--- src/rtl/bullcow_pkg.sv ---
// bullcow_pkg: shared state encoding, winner codes and score-width helper for the Bulls-and-Cows engine.
package bullcow_pkg;
    typedef enum logic [2:0] {
        J1_SETUP = 3'b000,
        J2_SETUP = 3'b001,
        J1_GUESS = 3'b010,
        J2_GUESS = 3'b011,
        END_GAME = 3'b111
    } state_t;
    localparam logic [1:0] WIN_NONE = 2'b00;
    localparam logic [1:0] WIN_J1   = 2'b01;
    localparam logic [1:0] WIN_J2   = 2'b10;
    localparam logic [1:0] WIN_DRAW = 2'b11;
    function automatic int count_w(input int digits);
        return $clog2(digits + 1);
    endfunction
endpackage

--- src/rtl/bullcow_scorer.sv ---
// bullcow_scorer: combinational bulls/cows count with one-to-one cow matching.
module bullcow_scorer
    import bullcow_pkg::*;
#(
    parameter int DIGITS  = 4,
    parameter int DIGIT_W = 4,
    parameter int CW      = count_w(DIGITS)
) (
    input  logic [DIGITS*DIGIT_W-1:0] guess,
    input  logic [DIGITS*DIGIT_W-1:0] secret,
    output logic [CW-1:0]             bulls,
    output logic [CW-1:0]             cows
);
    logic [DIGITS-1:0] bull;
    logic [DIGITS-1:0] used;
    logic              found;
    // Each secret position is consumed at most once, by a bull or by the first unmatched cow.
    always_comb begin
        bulls = '0;
        cows  = '0;
        found = 1'b0;
        for (int i = 0; i < DIGITS; i++) begin
            bull[i] = guess[i*DIGIT_W +: DIGIT_W] == secret[i*DIGIT_W +: DIGIT_W];
            if (bull[i]) bulls = bulls + CW'(1);
        end
        used = bull;
        for (int i = 0; i < DIGITS; i++) begin
            found = 1'b0;
            if (!bull[i]) begin
                for (int j = 0; j < DIGITS; j++) begin
                    if (!found && !used[j] && guess[i*DIGIT_W +: DIGIT_W] == secret[j*DIGIT_W +: DIGIT_W]) begin
                        used[j] = 1'b1;
                        found   = 1'b1;
                    end
                end
            end
            if (found) cows = cows + CW'(1);
        end
    end
endmodule

--- src/rtl/bullcow_engine.sv ---
// bullcow_engine: two-player Bulls-and-Cows game FSM with round limit, draw detection and saturating scores.
// BULLCOW_REPEAT_DIGITS_EN allows repeated digits in secrets and guesses.
module bullcow_engine
    import bullcow_pkg::*;
#(
    parameter int DIGITS     = 4,
    parameter int DIGIT_W    = 4,
    parameter int BASE       = 10,
    parameter int MAX_ROUNDS = 10,
    parameter int CW         = count_w(DIGITS)
) (
    input  logic                      clock,
    input  logic                      reset_n,
    input  logic                      enter,
    input  logic [DIGITS*DIGIT_W-1:0] SW,
    output logic [2:0]                game_state,
    output logic [CW-1:0]             bull_count,
    output logic [CW-1:0]             cow_count,
    output logic                      result_valid,
    output logic                      input_error,
    output logic [7:0]                round,
    output logic [1:0]                winner,
    output logic [7:0]                J1_points,
    output logic [7:0]                J2_points
);
    localparam int NW = DIGITS * DIGIT_W;
    localparam logic [DIGIT_W:0] BASE_L = BASE[DIGIT_W:0];
    localparam logic [7:0]       MAXR_L = MAX_ROUNDS[7:0];
    localparam logic [CW-1:0]    FULL_L = DIGITS[CW-1:0];

    state_t          state, next;
    logic            prev_enter;
    logic [NW-1:0]   secret1, secret2;
    logic [CW-1:0]   bulls, cows;
    logic            valid, press, acc, full, last;
    logic            ld_s1, ld_s2, scoring, win_j1, win_j2, draw, bump, clear, err;

    always_comb begin
        valid = 1'b1;
        for (int i = 0; i < DIGITS; i++) begin
            if ({1'b0, SW[i*DIGIT_W +: DIGIT_W]} >= BASE_L) valid = 1'b0;
`ifndef BULLCOW_REPEAT_DIGITS_EN
            for (int j = i + 1; j < DIGITS; j++)
                if (SW[i*DIGIT_W +: DIGIT_W] == SW[j*DIGIT_W +: DIGIT_W]) valid = 1'b0;
`endif
        end
    end

    bullcow_scorer #(.DIGITS(DIGITS), .DIGIT_W(DIGIT_W), .CW(CW)) u_scorer (
        .guess  (SW),
        .secret (state == J2_GUESS ? secret1 : secret2),
        .bulls  (bulls),
        .cows   (cows)
    );

    assign press      = enter && !prev_enter;
    assign acc        = press && valid;
    assign full       = bulls == FULL_L;
    assign last       = round == MAXR_L;
    assign game_state = state;

    always_ff @(posedge clock or negedge reset_n) begin
        if (!reset_n) state <= J1_SETUP;
        else          state <= next;
    end

    always_comb begin
        next = J1_SETUP;
        case (state)
            J1_SETUP: next = acc ? J2_SETUP : J1_SETUP;
            J2_SETUP: next = acc ? J1_GUESS : J2_SETUP;
            J1_GUESS: next = !acc ? J1_GUESS : full ? END_GAME : J2_GUESS;
            J2_GUESS: next = !acc ? J2_GUESS : (full || last) ? END_GAME : J1_GUESS;
            END_GAME: next = press ? J1_SETUP : END_GAME;
            default:  next = J1_SETUP;
        endcase
    end

    // Win is judged on the freshly scored bulls, so it outranks the draw on the last J2 guess.
    always_comb begin
        ld_s1   = acc && state == J1_SETUP;
        ld_s2   = acc && state == J2_SETUP;
        scoring = acc && (state == J1_GUESS || state == J2_GUESS);
        win_j1  = scoring && full && state == J1_GUESS;
        win_j2  = scoring && full && state == J2_GUESS;
        draw    = scoring && !full && state == J2_GUESS && last;
        bump    = scoring && !full && state == J2_GUESS && !last;
        clear   = press && state == END_GAME;
        err     = press && !valid && state inside {J1_SETUP, J2_SETUP, J1_GUESS, J2_GUESS};
    end

    always_ff @(posedge clock or negedge reset_n) begin
        if (!reset_n) begin
            prev_enter   <= 1'b0;
            secret1      <= '0;
            secret2      <= '0;
            bull_count   <= '0;
            cow_count    <= '0;
            result_valid <= 1'b0;
            input_error  <= 1'b0;
            round        <= '0;
            winner       <= WIN_NONE;
            J1_points    <= '0;
            J2_points    <= '0;
        end else begin
            prev_enter   <= enter;
            result_valid <= scoring;
            input_error  <= err;
            if (ld_s1) secret1 <= SW;
            if (ld_s2) begin
                secret2 <= SW;
                round   <= 8'd1;
            end
            if (scoring) begin
                bull_count <= bulls;
                cow_count  <= cows;
            end
            if (win_j1) begin
                winner <= WIN_J1;
                if (J1_points != 8'hFF) J1_points <= J1_points + 8'd1;
            end
            if (win_j2) begin
                winner <= WIN_J2;
                if (J2_points != 8'hFF) J2_points <= J2_points + 8'd1;
            end
            if (draw) winner <= WIN_DRAW;
            if (bump) round <= round + 8'd1;
            if (clear) begin
                bull_count <= '0;
                cow_count  <= '0;
                round      <= '0;
                winner     <= WIN_NONE;
            end
        end
    end
endmodule

--- config.mk ---
export PLATFORM = asap7
export DESIGN_NAME = bullcow_engine
export DESIGN_NICKNAME = d
export VERILOG_FILES = /design/src/rtl/bullcow_pkg.sv /design/src/rtl/bullcow_scorer.sv /design/src/rtl/bullcow_engine.sv
export SDC_FILE = /design/constraint.sdc
export NUM_CORES = 1
export LEC_CHECK = 0
export BUFFER_PORTS_ARGS = -buffer_cell BUFx2_ASAP7_75t_R
export CAP_MARGIN = 15
export CORE_MARGIN = 1.5
export CORE_UTILIZATION = 46
export CORNER = WC
export CTS_BUF_LIST = BUFx4_ASAP7_75t_R BUFx8_ASAP7_75t_R BUFx16f_ASAP7_75t_R
export DETAILED_ROUTE_END_ITERATION = 6
export PLACE_DENSITY = 0.66
export SLEW_MARGIN = 10
export SYNTH_ARGS = -nofsm -noshare
export SYNTH_HDL_FRONTEND = slang
export SYNTH_SLANG_ARGS = --single-unit
--- constraint.sdc ---
# times in ps, capacitances in fF
create_clock -name clock -period 1080 [get_ports clock]
set_clock_uncertainty 15 [all_clocks]
set_input_delay 216 -clock clock [delete_from_list [all_inputs] [get_ports clock]]
set_output_delay 216 -clock clock [all_outputs]
set_load 0.5 [all_outputs]
# == Word level (Yosys, flattened, before mapping) ==
# Index checks and enable logic that the tools add are counted.
# op_classes
n_reduce_logical,82
n_mux,83
addsub,9
n_lt_le_gt_ge,4
n_eq_ne,30
# op_table
op,count
equality test 4 bit,22
2-to-1 mux 1 bit,55
2-to-1 mux 3 bit,15
logical AND 1 bit,42
zero test 1 bit,31
adder 8 x 1 -> 8 bit (second input constant),3
2-to-1 mux 8 bit,3
greater-or-equal comparator 4 bit (second input constant),4
2-to-1 mux 16 bit,1
!= test 8 bit (second input constant),2
case mux 3 bit (5 select lines),1
adder 3 x 1 -> 3 bit (second input constant),4
2-to-1 mux 4 bit,3
2-to-1 mux 2 bit,5
equality test 8 x 4 -> 1 bit (second input constant),1
nonzero test 4 bit,2
equality test 3 x 2 -> 1 bit (second input constant),2
equality test 3 bit (second input constant),2
adder 1 x 1 -> 2 bit (second input constant),2
AND reduction 2 bit,2
equality test 3 x 1 -> 1 bit (second input constant),1
zero test 3 bit,1
nonzero test 3 bit,1
logical OR 1 bit,2
nonzero test 2 bit,1
# totals
output_inout_bits,37
register_bits,70
elab_cells,220

# == Logic depth before layout (Yosys ltp) ==
# Gate-level depths: netlist of run 1.
# logic_depth
depth_word,79
ltp_mapped,15
mapped_depth_nobuf,11

# == Hierarchy ==
# From an unflattened synthesis of run 1, not the netlist that was laid out.
# unflattened
hier_cells,581
area_unflattened_um2,82.756
# modules_own_cells
module,cells_per_inst,instances,area_each_um2
bullcow_engine,403,1,58.728
bullcow_scorer,178,1,24.028

# == Least setup slack after synthesis of run 1 ==
# Ideal clock, no wire load.
# synth_timing
path_type,input to register
from,input SW[1]
to,register cow_count[0]
cell_stages,14
slack_ps,235.4
n_path_buf,3
t_arrival_ps,795.4
setup_ps,34.2
required_ps,1030.8
cell_sequence,BUFx2 > INVx1 > BUFx2 > AND4x1 > OR4x1 > AND4x1 > BUFx2 > OR5x1 > OA211x2 > OA211x2 > OR2x2 > XNOR2x2 > XNOR2x1 > OA21x2
# synth_via
elab_chain_len,34
elab_cells_between_ends,123
cone_classes,add/sub: 3; order compare: 1; eq/ne: 7; mux: 60; reduce/logical: 52
# synth_lines
element,line_no,source
from (decl),bullcow_engine.sv:15,"input logic [DIGITS*DIGIT_W-1:0] SW,"
branches (longest 34 deep; another with equality test 4 bit),--,
to (signal assigned),bullcow_engine.sv:116,cow_count <= cows;
to (decl),bullcow_engine.sv:18,"output logic [CW-1:0] cow_count,"
# Parallel ways; which one is timed is not known. The select of a mux whose other input is x is not followed.
# A chain may end at the register's enable or synchronous reset.

# == Worst setup path in the final report of run 1 ==
# layout_timing
from,"register state[0], in the netlist game_state[0]"
to,register round[7]
# layout_via
elab_chain_len,17
elab_cells_between_ends,28
cone_classes,add/sub: 3; eq/ne: 9; mux: 7; reduce/logical: 9
# layout_lines
element,line_no,source
from (decl),bullcow_engine.sv:31,"state_t state, next;"
from (signal assigned),bullcow_engine.sv:64,else state <= next;
equality test 3 x 2 -> 1 bit,"bullcow_engine.sv:51, bullcow_engine.sv:83, bullcow_engine.sv:87",
2-to-1 mux 16 bit,bullcow_engine.sv:51,".secret (state == J2_GUESS ? secret1 : secret2),"
equality test 4 bit,bullcow_scorer.sv:23,bull[i] = guess[i*DIGIT_W +: DIGIT_W] == secret[i*DIGIT_W +: DIGIT_W];
2-to-1 mux 1 bit,bullcow_scorer.sv:24,if (bull[i]) bulls = bulls + CW'(1);
adder 1 x 1 -> 2 bit,bullcow_scorer.sv:24,
2-to-1 mux 3 bit,bullcow_scorer.sv:24,
adder 3 x 1 -> 3 bit,bullcow_scorer.sv:24,
2-to-1 mux 3 bit,bullcow_scorer.sv:24,
adder 3 x 1 -> 3 bit,bullcow_scorer.sv:24,
2-to-1 mux 3 bit,bullcow_scorer.sv:24,
equality test 3 bit,bullcow_engine.sv:58,assign full = bulls == FULL_L;
zero test 1 bit,bullcow_engine.sv:87,bump = scoring && !full && state == J2_GUESS && !last;
logical AND 1 bit (3 in a row),bullcow_engine.sv:87,
2-to-1 mux 8 bit,bullcow_engine.sv:127,if (bump) round <= round + 8'd1;
2-to-1 mux 8 bit,bullcow_engine.sv:128,if (clear) begin
to (signal assigned),bullcow_engine.sv:127,
to (decl),bullcow_engine.sv:21,"output logic [7:0] round,"
# Parallel ways exist; a longest one is shown, timed or not.

==> impl_results.md, run 1 <==
- Hold depth: 1
- Die Wd: 17.7 um
- CTS clock-pin slew for the worst setup and hold paths: between 40 and 50 ps
- Worst EP arrival: around 1000 ps
- Clock latency on the worst-skew pair: slightly below 100 ps
- Critical path cell sequence: NOR2x2 -> BUFx6f -> AND4x1 -> OR4x1 -> AND4x1 -> AND4x1 -> OR5x1 -> NAND3x1 -> OA21x2 -> OAI22x1
- Clk sinks: 70
- CTS Buffer Depth: 2
- Hold Vio Cnt, Final: 0
- Post-CTS sizing: 0
- Synthesized instance count: 761
- Seq/Total Area, Yosys: 26.6%
- Filler cell count: ~1200
- Register area: 26.5 sq um
- Crit share post-route: 88.1%
- Min Tclk post-route: 951 ps
- Fmax: about 1100 MHz
- Reg2reg path depth: 10
- Post-Syn Area: 99.8 sq um
- GRT Overall Usage: a little under a tenth
- Wl on M2: 983 um
- Hpwl dp: approximately 1800 um
- Slew HR: about 6.4%
- DRC Markers: 0
- Mean area per synthesized cell: 0.131 sq um
- Setup TNS: 0 ps
- TritonCTS clock tree: done
- Critical path's top delay family: simple AND/OR/NAND/NOR gates
- Post-CTS Setup Inserts: 0
- Reg-to-Reg End: round[7]
- Cell taking the most area after synthesis: DFFASRHQNx1
- Drt wl/cell: 2.58 um
- FFs w/ async S/R, synth: 100%
- Synth Flop Type: DFFASRHQNx1
- Drt via density: 8.26
- WHS Endpoint: J1_points[7]
- Max Cap Viol: 0
- Leakage: 1.12 uW
- Htree depth: 3
- Hold Path Origin: J1_points[7]
- Max rail drop VDD: 1.29 mV
- Req. time, crit path: around 1100 ps
- Antenna Cells: 0
- Area delta synth->final: 7.73%
- Cell variety after synth: 39
- Crit. End Element: register
- Worst Path Buf+Inv: 1
- GP Congestion: 0.582
- Worst slew pin tran: 300 ps
- Reg-to-reg slack, setup: 129 ps
- Vias post-DR: 7860
- Slew Viols, Final: 0
- TritonCTS buffer count: 9
- #FFs+latches synth: 70
- Detail Route Antenna Nets: 0
- Hold_buf cts: 0
- DP Area: about 110 sq um
- M3 routed WL: 1180 um
- Pin count of the biggest net entering global routing: 90
- Root Driver: BUFx4
- Most common cell after layout, fill and taps aside: XNOR2x2
- PD cells: roughly 3200 mW/mm^2
- Final WL: 2460 um
- Share of the synthesized area in the top cell type: 26.6%
- Most used cell, CP: AND4x1
- DR pass1 iterations: 4
- Status: finished, final reports clean
- Die height: 17.7 um
- Boundary Pins: 56
- Crit path max fanout: 37
- Grt ovf: 0
- RSZ-0062 raised after global routing: no
- Hold WC Path Type: reg -> reg
- Port bufs: 55
- Most frequent cells in the layout: XNOR2x2 (80), INVx1 (78), DFFASRHQNx1 (70), TIEHIx1 (70), AND4x1 (67)
- Critical path class: reg -> reg
- Power, Total: 343 uW
- Detailed Route Iter0 Violations: 213
- Final setup fails: 0
- Synth top area cells: DFFASRHQNx1 (27%), XNOR2x2 (13%), AO211x2 (7.7%), AND4x1 (6.9%), OR4x1 (6.5%)
- CORE AREA: roughly 210 sq um
- Slowest stage cell, crit path: DFFASRHQNx1
- Final Cell Area: 107 sq um
- WL M4: about 230 um
- Layout Nets: 857
- Starting Density: 46.6%
- Vias in the first global route: ~6500
- Yosys Warn Count: 1
- Startpoint types: register
- Fraction of layout cells with a size suffix above 1: around a third
- Die footprint: 314 sq um
- First-pass GRT wire length: 3690 um
- Worst reg2reg path startpoint: game_state[0]
- Std-Cell Rows: 54
- Critical Path Max Stage Delay: roughly 150 ps
- Multi-input logic area: approximately 64 sq um
[logic make-up after synthesis]
logic type	count (synthesis)	share of synthesized area, %
other cells	1	0.0438
simple gates	268	26.1
compound gates	178	23.3
fa+ha+maj	1	0.132
xor+xnor	90	14.6
flops	70	26.6
buf+inv	153	9.19
[worst reg2reg max path, delay by kind of cell (launching register included)]
family | cells | stage delay, ps
compound gates | 2 | 64
buf+inv | 1 | 100
flops | 1 | 154
simple gates | 7 | 582
[flip-flops by register name (all words and copies together), names as in the netlist]
signal        count
prev_enter        1
secret2          16
J2_points         8
winner            2
game_state        3
round             8
cow_count         3
bull_count        3
J1_points         8
result_valid      1
secret1          16
input_error       1
[worst max-delay path by stage]
| stage | endpoint | from | cells after the start | slack, ps |
|---|---|---|---|---|
| floorplan | cow_count[0] | SW[1] | 14 | 235 |
| global placement | cow_count[0] | SW[3] | 12 | 131 |
| detailed placement | round[7] | SW[3] | 10 | 120 |
| CTS | round[7] | game_state[0] | 10 | 143 |
| global route | round[7] | game_state[0] | 10 | 99 |
| finish | round[7] | game_state[0] | 10 | 129 |
[report_power, final]
group	total, uW	internal, uW	switching, uW
sequential	92.6	71.1	21.3
combinational	209	111	97.4
clock	40.8	15.5	25.3
[synthesized netlist by cell type (all sizes together), types with 2 or more instances]
cell / number
OR5: 8
BUF: 74
AND3: 36
AND4: 68
AND5: 4
OR2: 10
NAND2: 16
XNOR2: 86
OR3: 19
OA21: 26
DFFASRHQN: 70
XOR2: 4
OAI22: 2
AOI21: 12
AO21: 43
AND2: 10
OA211: 37
AO211: 33
AO32: 3
INV: 79
NOR2: 29
OAI21: 17
OR4: 64
NAND3: 3
[routing by layer]
metal | share of wire, % | global-route usage (%)
M2 | 40 | 23.4
M3 | 48 | 17.3
M4 | 9.5 | 1.86
M5 | 2.3 | 2.11
M6 | 0 | 0
M7 | 0 | 0
[area by class of cell]
type                            instances  area share, %
Tie cell                               70           2.85
Inverter                               79           3.24
Multi-Input combinational cell        537           59.6
Clock inverter                          6          0.705
Tap cell                              108           2.93
Timing Repair Buffer                   71           5.07
Sequential cell                        70           24.7
Clock buffer                           10          0.950
[per-stage QoR]
step | setup slack, ps | hold WS, ps | instances | utilization [%]
CTS | 143 | 70.7 | 951 | 50.2
global placement | 131 | 71.1 | 935 | 49.4
floorplan | 235 | 64.7 | 830 | -
detailed placement | 120 | 71.4 | 935 | 49.4
finish | 129 | 70.3 | 951 | 50.2
global route | 99.0 | 74.0 | 951 | 50.2
Power figures use the tool's default switching activity.
==> run 2: changes to the inputs <==
--- a/config.mk
+++ b/config.mk
@@ -7,6 +7,7 @@
 export LEC_CHECK = 0
 export BUFFER_PORTS_ARGS = -buffer_cell BUFx2_ASAP7_75t_R
 export CAP_MARGIN = 15
+export CORE_ASPECT_RATIO = 0.7
 export CORE_MARGIN = 1.5
 export CORE_UTILIZATION = 46
 export CORNER = WC
==> run 2 against run 1 <==
Core utilization is 0.27 points higher; hold slack worse by 3.2 ps; sequential power is 3.3% lower; die area is 0.44% higher; routed wire length is 1.2% higher; critical path depth is 2 higher; global-route usage is 0.33 points higher; combinational power hardly changed; maximum frequency is 1.1% higher; non-clock buffer count is 1 lower; critical endpoint unchanged; sequential share of layout area hardly changed; sequential cell count stayed put.
==> impl_results.md, run 2 (same netlist as run 1, synthesis figures left out) <==
- Slew Viols, Final: 0 (unchanged)
- Fmax: 1060 MHz (+1.1%)
- TritonCTS buffer count: 9 (unchanged)
- Vias post-DR: 7925 (+0.83%)
- Vias in the first global route: 6704 (+3.4%)
- Biggest regs: secret1 x16, secret2 x16
- Final setup fails: 0 (unchanged)
- Clock latency on the worst-skew pair: 99 ps (+2 ps)
- Startpoint types: register
- Most common cell after layout, fill and taps aside: XNOR2x2
- Net load switching power: 149 uW (+3.3%)
- P_int: 198 uW (+0.23%)
- Min Tclk post-route: 941 ps (-10.2 ps)
- Switching share of power: 42.8% (+0.74 points)
- First-pass GRT wire length: 3780 um (+2.4%)
- Hold_buf cts: 0 (unchanged)
- Multi-input logic area: 64.0 sq um (unchanged)
- Worst slew pin tran: 249 ps (-50.3 ps)
- Post-CTS Setup Inserts: 0 (unchanged)
- Die Wd: 20.6 um (+16%)
- Grt ovf: 0 (unchanged)
- CTS Buffer Depth: 2 (unchanged)
- Final Cell Area: 108 sq um (+0.11%)
- Drt via density: 8.50 (+2.9%)
- DR pass1 iterations: 5 (+1)
- CORE AREA: 213 sq um (-0.43%)
- RSZ-0062 raised after global routing: no
- TritonCTS clock tree: done
- Worst EP arrival: 1016 ps (+18 ps)
- PD cells: 3230 mW/mm^2 (+1.4%)
- Post-CTS sizing: 0 (unchanged)
- Crit path max fanout: 51 (+38%)
- Pin count of the biggest net entering global routing: 90 (unchanged)
- Detail Route Antenna Nets: 0 (unchanged)
- Boundary Pins: 56 (unchanged)
- Critical path cell sequence: BUFx2 -> NOR2x2 -> BUFx5 -> AND3x1 -> AOI21x1 -> XNOR2x2 -> AND4x2 -> AND4x1 -> OR5x1 -> NAND3x1 -> OA21x2 -> OAI22x1
- Drt wl/cell: 2.67 um (+3.3%)
- Leakage: 1.12 uW (-0.29%)
- Post-Layout Cell Count: 932 (-2.0%)
- GP Congestion: 0.593 (+1.9%)
- Clk sinks: 70 (unchanged)
- Std-Cell Rows: 45 (-17%)
- Hold WC Path Type: reg -> reg
- Register area: 26.5 sq um (unchanged)
- Detailed Route Iter0 Violations: 292 (+37%)
- GRT Overall Usage: 9.48% (+0.33 points)
- Htree depth: 3 (unchanged)
- Slowest stage cell, crit path: OR5x1
- Crit. End Element: register
- Placed cells: 916 (-2.0%)
- Max Cap Viol: 0 (unchanged)
- Hold Vio Cnt, Final: 0 (unchanged)
- Starting Density: 46.8% (+0.20 points)
- Fraction of layout cells with a size suffix above 1: 34.7% (-0.077 points)
- Combinational share of power: 61.0% (about the same)
- Die footprint: 316 sq um (+0.44%)
- Slew HR: 22.1% (+16 points)
- Most frequent cells in the layout: XNOR2x2 (80), INVx1 (78), DFFASRHQNx1 (70), TIEHIx1 (70), AND4x1 (67)
- Filler cell count: 1115 (-4.0%)
- Max rail drop VDD: 1.23 mV (-4.3%)
- Req. time, crit path: 1155 ps (+29 ps)
- Clock power share: 13.2% (+1.3 points)
- CTS clock-pin slew for the worst setup and hold paths: 43 ps (+2 ps)
- Layout Nets: 856 (-0.12%)
- Hpwl dp: 1780 um (+1.4%)
- Seq pwr share: 25.7% (-1.3 points)
- DRC Markers: 0 (unchanged)
- Area delta synth->final: 7.85%
- Setup TNS: 0 ps (unchanged)
- Antenna Cells: 0 (unchanged)
- Port bufs: 55 (unchanged)
- Critical path class: reg -> reg
- Die height: 15.3 um (-14%)
- DP Area: 105 sq um (-0.68%)
- Root Driver: BUFx4
- Crit share post-route: 87.1% (-0.94 points)
- Critical Path Max Stage Delay: 142 ps (-13 ps)
- Status: finished, final reports clean
- Final WL: 2490 um (+1.2%)
-- run 2: stage by stage --
stage	hold slack (ps)	setup slack, ps	utilization (%)	total power [uW]
after detailed placement	69.5	128	49.2	301
after global placement	68.2	137	49.2	301
final	67.2	139	50.5	348
after floorplan	64.7	235	-	274
after CTS	68.6	159	50.5	346
after global routing	73.0	117	50.5	360
-- run 2: worst paths after layout --
path,end,slack (ps),startpoint,cells past startpoint
max,round[7],139,game_state[1],12
min,secret1[15],67,secret1[15],1
max reg2reg,round[7],139,game_state[1],12
min reg2reg,secret1[15],67,secret1[15],1
max in group asynchronous,J1_points[2],716,reset_n,2
min in group asynchronous,secret2[11],121,reset_n,1
-- run 2: power groups by stage --
stage / registers [uW] / logic [uW] / clock network (uW)
final: 89.5 / 212 / 46.0
after global routing: 90.7 / 221 / 48.6
after CTS: 89.2 / 210 / 46.5
after detailed placement: 90.7 / 210 / 0
after global placement: 90.9 / 210 / 0
after floorplan: 87.1 / 186 / 0
-- run 2: layout make-up --
class / count / area share, %
sequential: 70 / 24.7
clock inverter: 7 / 1.57
tie: 70 / 2.85
inverter: 79 / 3.24
tap: 90 / 2.44
multi-input combinational: 537 / 59.5
timing repair buffer: 70 / 4.89
clock buffer: 9 / 0.854
-- run 2: routing by layer --
metal	track usage (%)	up-vias	part of all wire, %	wire, um
M4	3.39	54	14	348
M5	1.82	0	2.3	56
M7	0	-	0	0
M1	-	2829	-	-
M6	0	0	0	0
M3	16.3	606	43	1070
M2	24.9	4436	41	1020
-- run 2: worst max-delay path, delay by kind of cell (launching register included) --
family / cells / cell delay (ps)
AND/OR/NAND/NOR: 6 / 442
buffers and inverters: 2 / 178
flip-flops: 1 / 92
XOR/XNOR: 1 / 66
AO/OA/AOI/OAI: 3 / 106
==> run 3: changes to the inputs <==
==> constraint.sdc (replaced) <==
# times in ps, capacitances in fF
create_clock -name clock -period 1079 [get_ports clock]
set_clock_uncertainty 15 [all_clocks]
set_input_delay 215.8 -clock clock [delete_from_list [all_inputs] [get_ports clock]]
set_output_delay 215.8 -clock clock [all_outputs]
set_load 0.5 [all_outputs]
==> run 3 against run 2 <==
Register-to-register slack worse by 4 ps; first-iteration DRC count is 7.2% lower; clock power is 2% lower; core utilization hardly changed; die area stayed put; non-clock buffer count stayed put; critical endpoint unchanged; largest power group unchanged.
==> impl_results.md, run 3 (same netlist as run 1, synthesis figures left out) <==
- Max Cap Viol: 0 (unchanged)
- Post-CTS Setup Inserts: 0 (unchanged)
- Max layer used: M5
- Hold_buf cts: 0 (unchanged)
- Starting Density: 46.8% (unchanged)
- Port bufs: 55 (unchanged)
- Filler cell count: 1097 (-1.6%)
- Most common cell after layout, fill and taps aside: XNOR2x2
- Leakage: 1.12 uW (about the same)
- Clock latency on the worst-skew pair: 98 ps (about the same)
- TritonCTS clock tree: done
- Boundary Pins: 56 (unchanged)
- Hold WC Path Type: reg -> reg
- CTS clock-pin slew for the worst setup and hold paths: 45 ps (+3 ps)
- Drt via density: 8.66 (+1.8%)
- P_int: 198 uW (about the same)
- Layout Nets: 856 (unchanged)
- Req. time, crit path: 1155 ps (about the same)
- Startpoint types: register
- CORE AREA: 213 sq um (unchanged)
- GRT Overall Usage: 9.39% (-0.083 points)
- First-pass GRT wire length: 3750 um (-0.74%)
- Power, Total: 348 uW (about the same)
- Post-CTS sizing: 0 (unchanged)
- Die footprint: 316 sq um (unchanged)
- Final setup fails: 0 (unchanged)
- Area delta synth->final: 7.83% (about the same)
- Fin util: 50.5% (about the same)
- Drt wl/cell: 2.68 um (+0.56%)
- Crit. End Element: register
- Root Driver: BUFx4
- Final WL: 2500 um (+0.56%)
- PD cells: 3240 mW/mm^2 (about the same)
- Clock power share: 13.0% (-0.2 points)
- Net load switching power: 149 uW (+0.14%)
- Fraction of layout cells with a size suffix above 1: 34.7% (unchanged)
- Detail Route Antenna Nets: 0 (unchanged)
- WL M4: 386 um (+11%)
- Hold Vio Cnt, Final: 0 (unchanged)
- Crit share post-route: 87.5% (+0.36 points)
- Worst EP arrival: 1020 ps (+4 ps)
- Die height: 15.3 um (unchanged)
- Seq pwr share: 25.8% (about the same)
- Std-Cell Rows: 45 (unchanged)
- Max rail drop VDD: 1.07 mV (-13%)
- Fmax: 1060 MHz (-0.32%)
- Wl on M2: 990 um (-2.6%)
- TritonCTS buffer count: 9 (unchanged)
- Clk sinks: 70 (unchanged)
- RSZ-0062 raised after global routing: no
- Status: finished, final reports clean
- Worst Setup Slack, final: 135 ps (-4.01 ps)
- DR pass1 iterations: 4 (-1)
- Antenna Cells: 0 (unchanged)
- Critical path class: reg -> reg
- Htree depth: 3 (unchanged)
- Most frequent cells in the layout: XNOR2x2 (80), INVx1 (78), DFFASRHQNx1 (70), TIEHIx1 (70), AND4x1 (67)
- Grt ovf: 0 (unchanged)
- Slew Viols, Final: 0 (unchanged)
- DRC Markers: 0 (unchanged)
- Vias in the first global route: 6640 (-0.95%)
- Combinational share of power: 61.3% (+0.3 points)
- Final hold slack: 68.8 ps (+1.67 ps)
- Worst slew pin tran: 271 ps (+21.8 ps)
- CTS Buffer Depth: 2 (unchanged)
- Detailed Route Iter0 Violations: 271 (-7.2%)
- Pin count of the biggest net entering global routing: 90 (unchanged)
- Min Tclk post-route: 944 ps (+3.01 ps)
- Die Wd: 20.6 um (unchanged)
- M3 routed WL: 1060 um (-0.56%)
- Vias post-DR: 8067 (+1.8%)
- Hpwl dp: 1780 um (-0.32%)
- Biggest regs: secret1 x16, secret2 x16
- Setup TNS: 0 ps (unchanged)
- Switching share of power: 42.8% (about the same)
- GP Congestion: 0.599 (+0.98%)
- Place WS: 128 ps (-0.432 ps)
- Crit path max fanout: 51 (unchanged)
- Slew HR: 15.3% (-6.8 points)
run 3: layout make-up:
class,count,area [sq um],share of cell area (%)
tie cells,70,3.06,2.85
clock inverters,7,1.65,1.53
well taps,90,2.62,2.44
inverters,79,3.48,3.24
repair buffers,70,5.29,4.92
multi-input cells,537,64.0,59.5
clock buffers,9,0.919,0.854
flip-flops and latches,70,26.5,24.7
run 3: per-stage QoR:
step           area [sq um]  instances
2_1_floorplan           103        830
3_3_place_gp            105        916
3_5_place_dp            105        916
4_1_cts                 108        932
5_1_grt                 108        932
6_report                108        932
run 3: worst max-delay path, stage by stage, from the launching register on:
cell         delay [ps]
DFFASRHQNx1          92
BUFx2                92
NOR2x2               67
BUFx5                81
AND3x1               53
AOI21x1              38
XNOR2x2              67
AND4x2               41
AND4x1               43
OR5x1               142
NAND3x1             100
OA21x2               53
OAI22x1              18
run 3: worst paths after layout:
kind	depth (start not counted)	startpoint	end	slack (ps)
max in group asynchronous	2	reset_n	J1_points[6]	705
min in group asynchronous	1	reset_n	secret2[10]	125
min	1	secret1[15]	secret1[15]	69
min reg2reg	1	secret1[15]	secret1[15]	69
max reg2reg	12	game_state[1]	round[7]	135
max	12	game_state[1]	round[7]	135
run 3: per-layer routing:
metal	up-vias	global-route usage [%]
M7	-	0
M6	0	0
M5	0	2.00
M4	66	3.14
M3	731	16.1
M2	4440	24.7
M1	2830	-
run 3: power by group through the flow:
stage               Sequential [uW]  Clock, uW  Combinational [uW]
global placement               90.9          0                 210
detailed placement             90.6          0                 210
CTS                            89.2       45.9                 211
global route                   90.8       47.9                 221
finish                         89.7       45.2                 213
floorplan                      87.1          0                 187
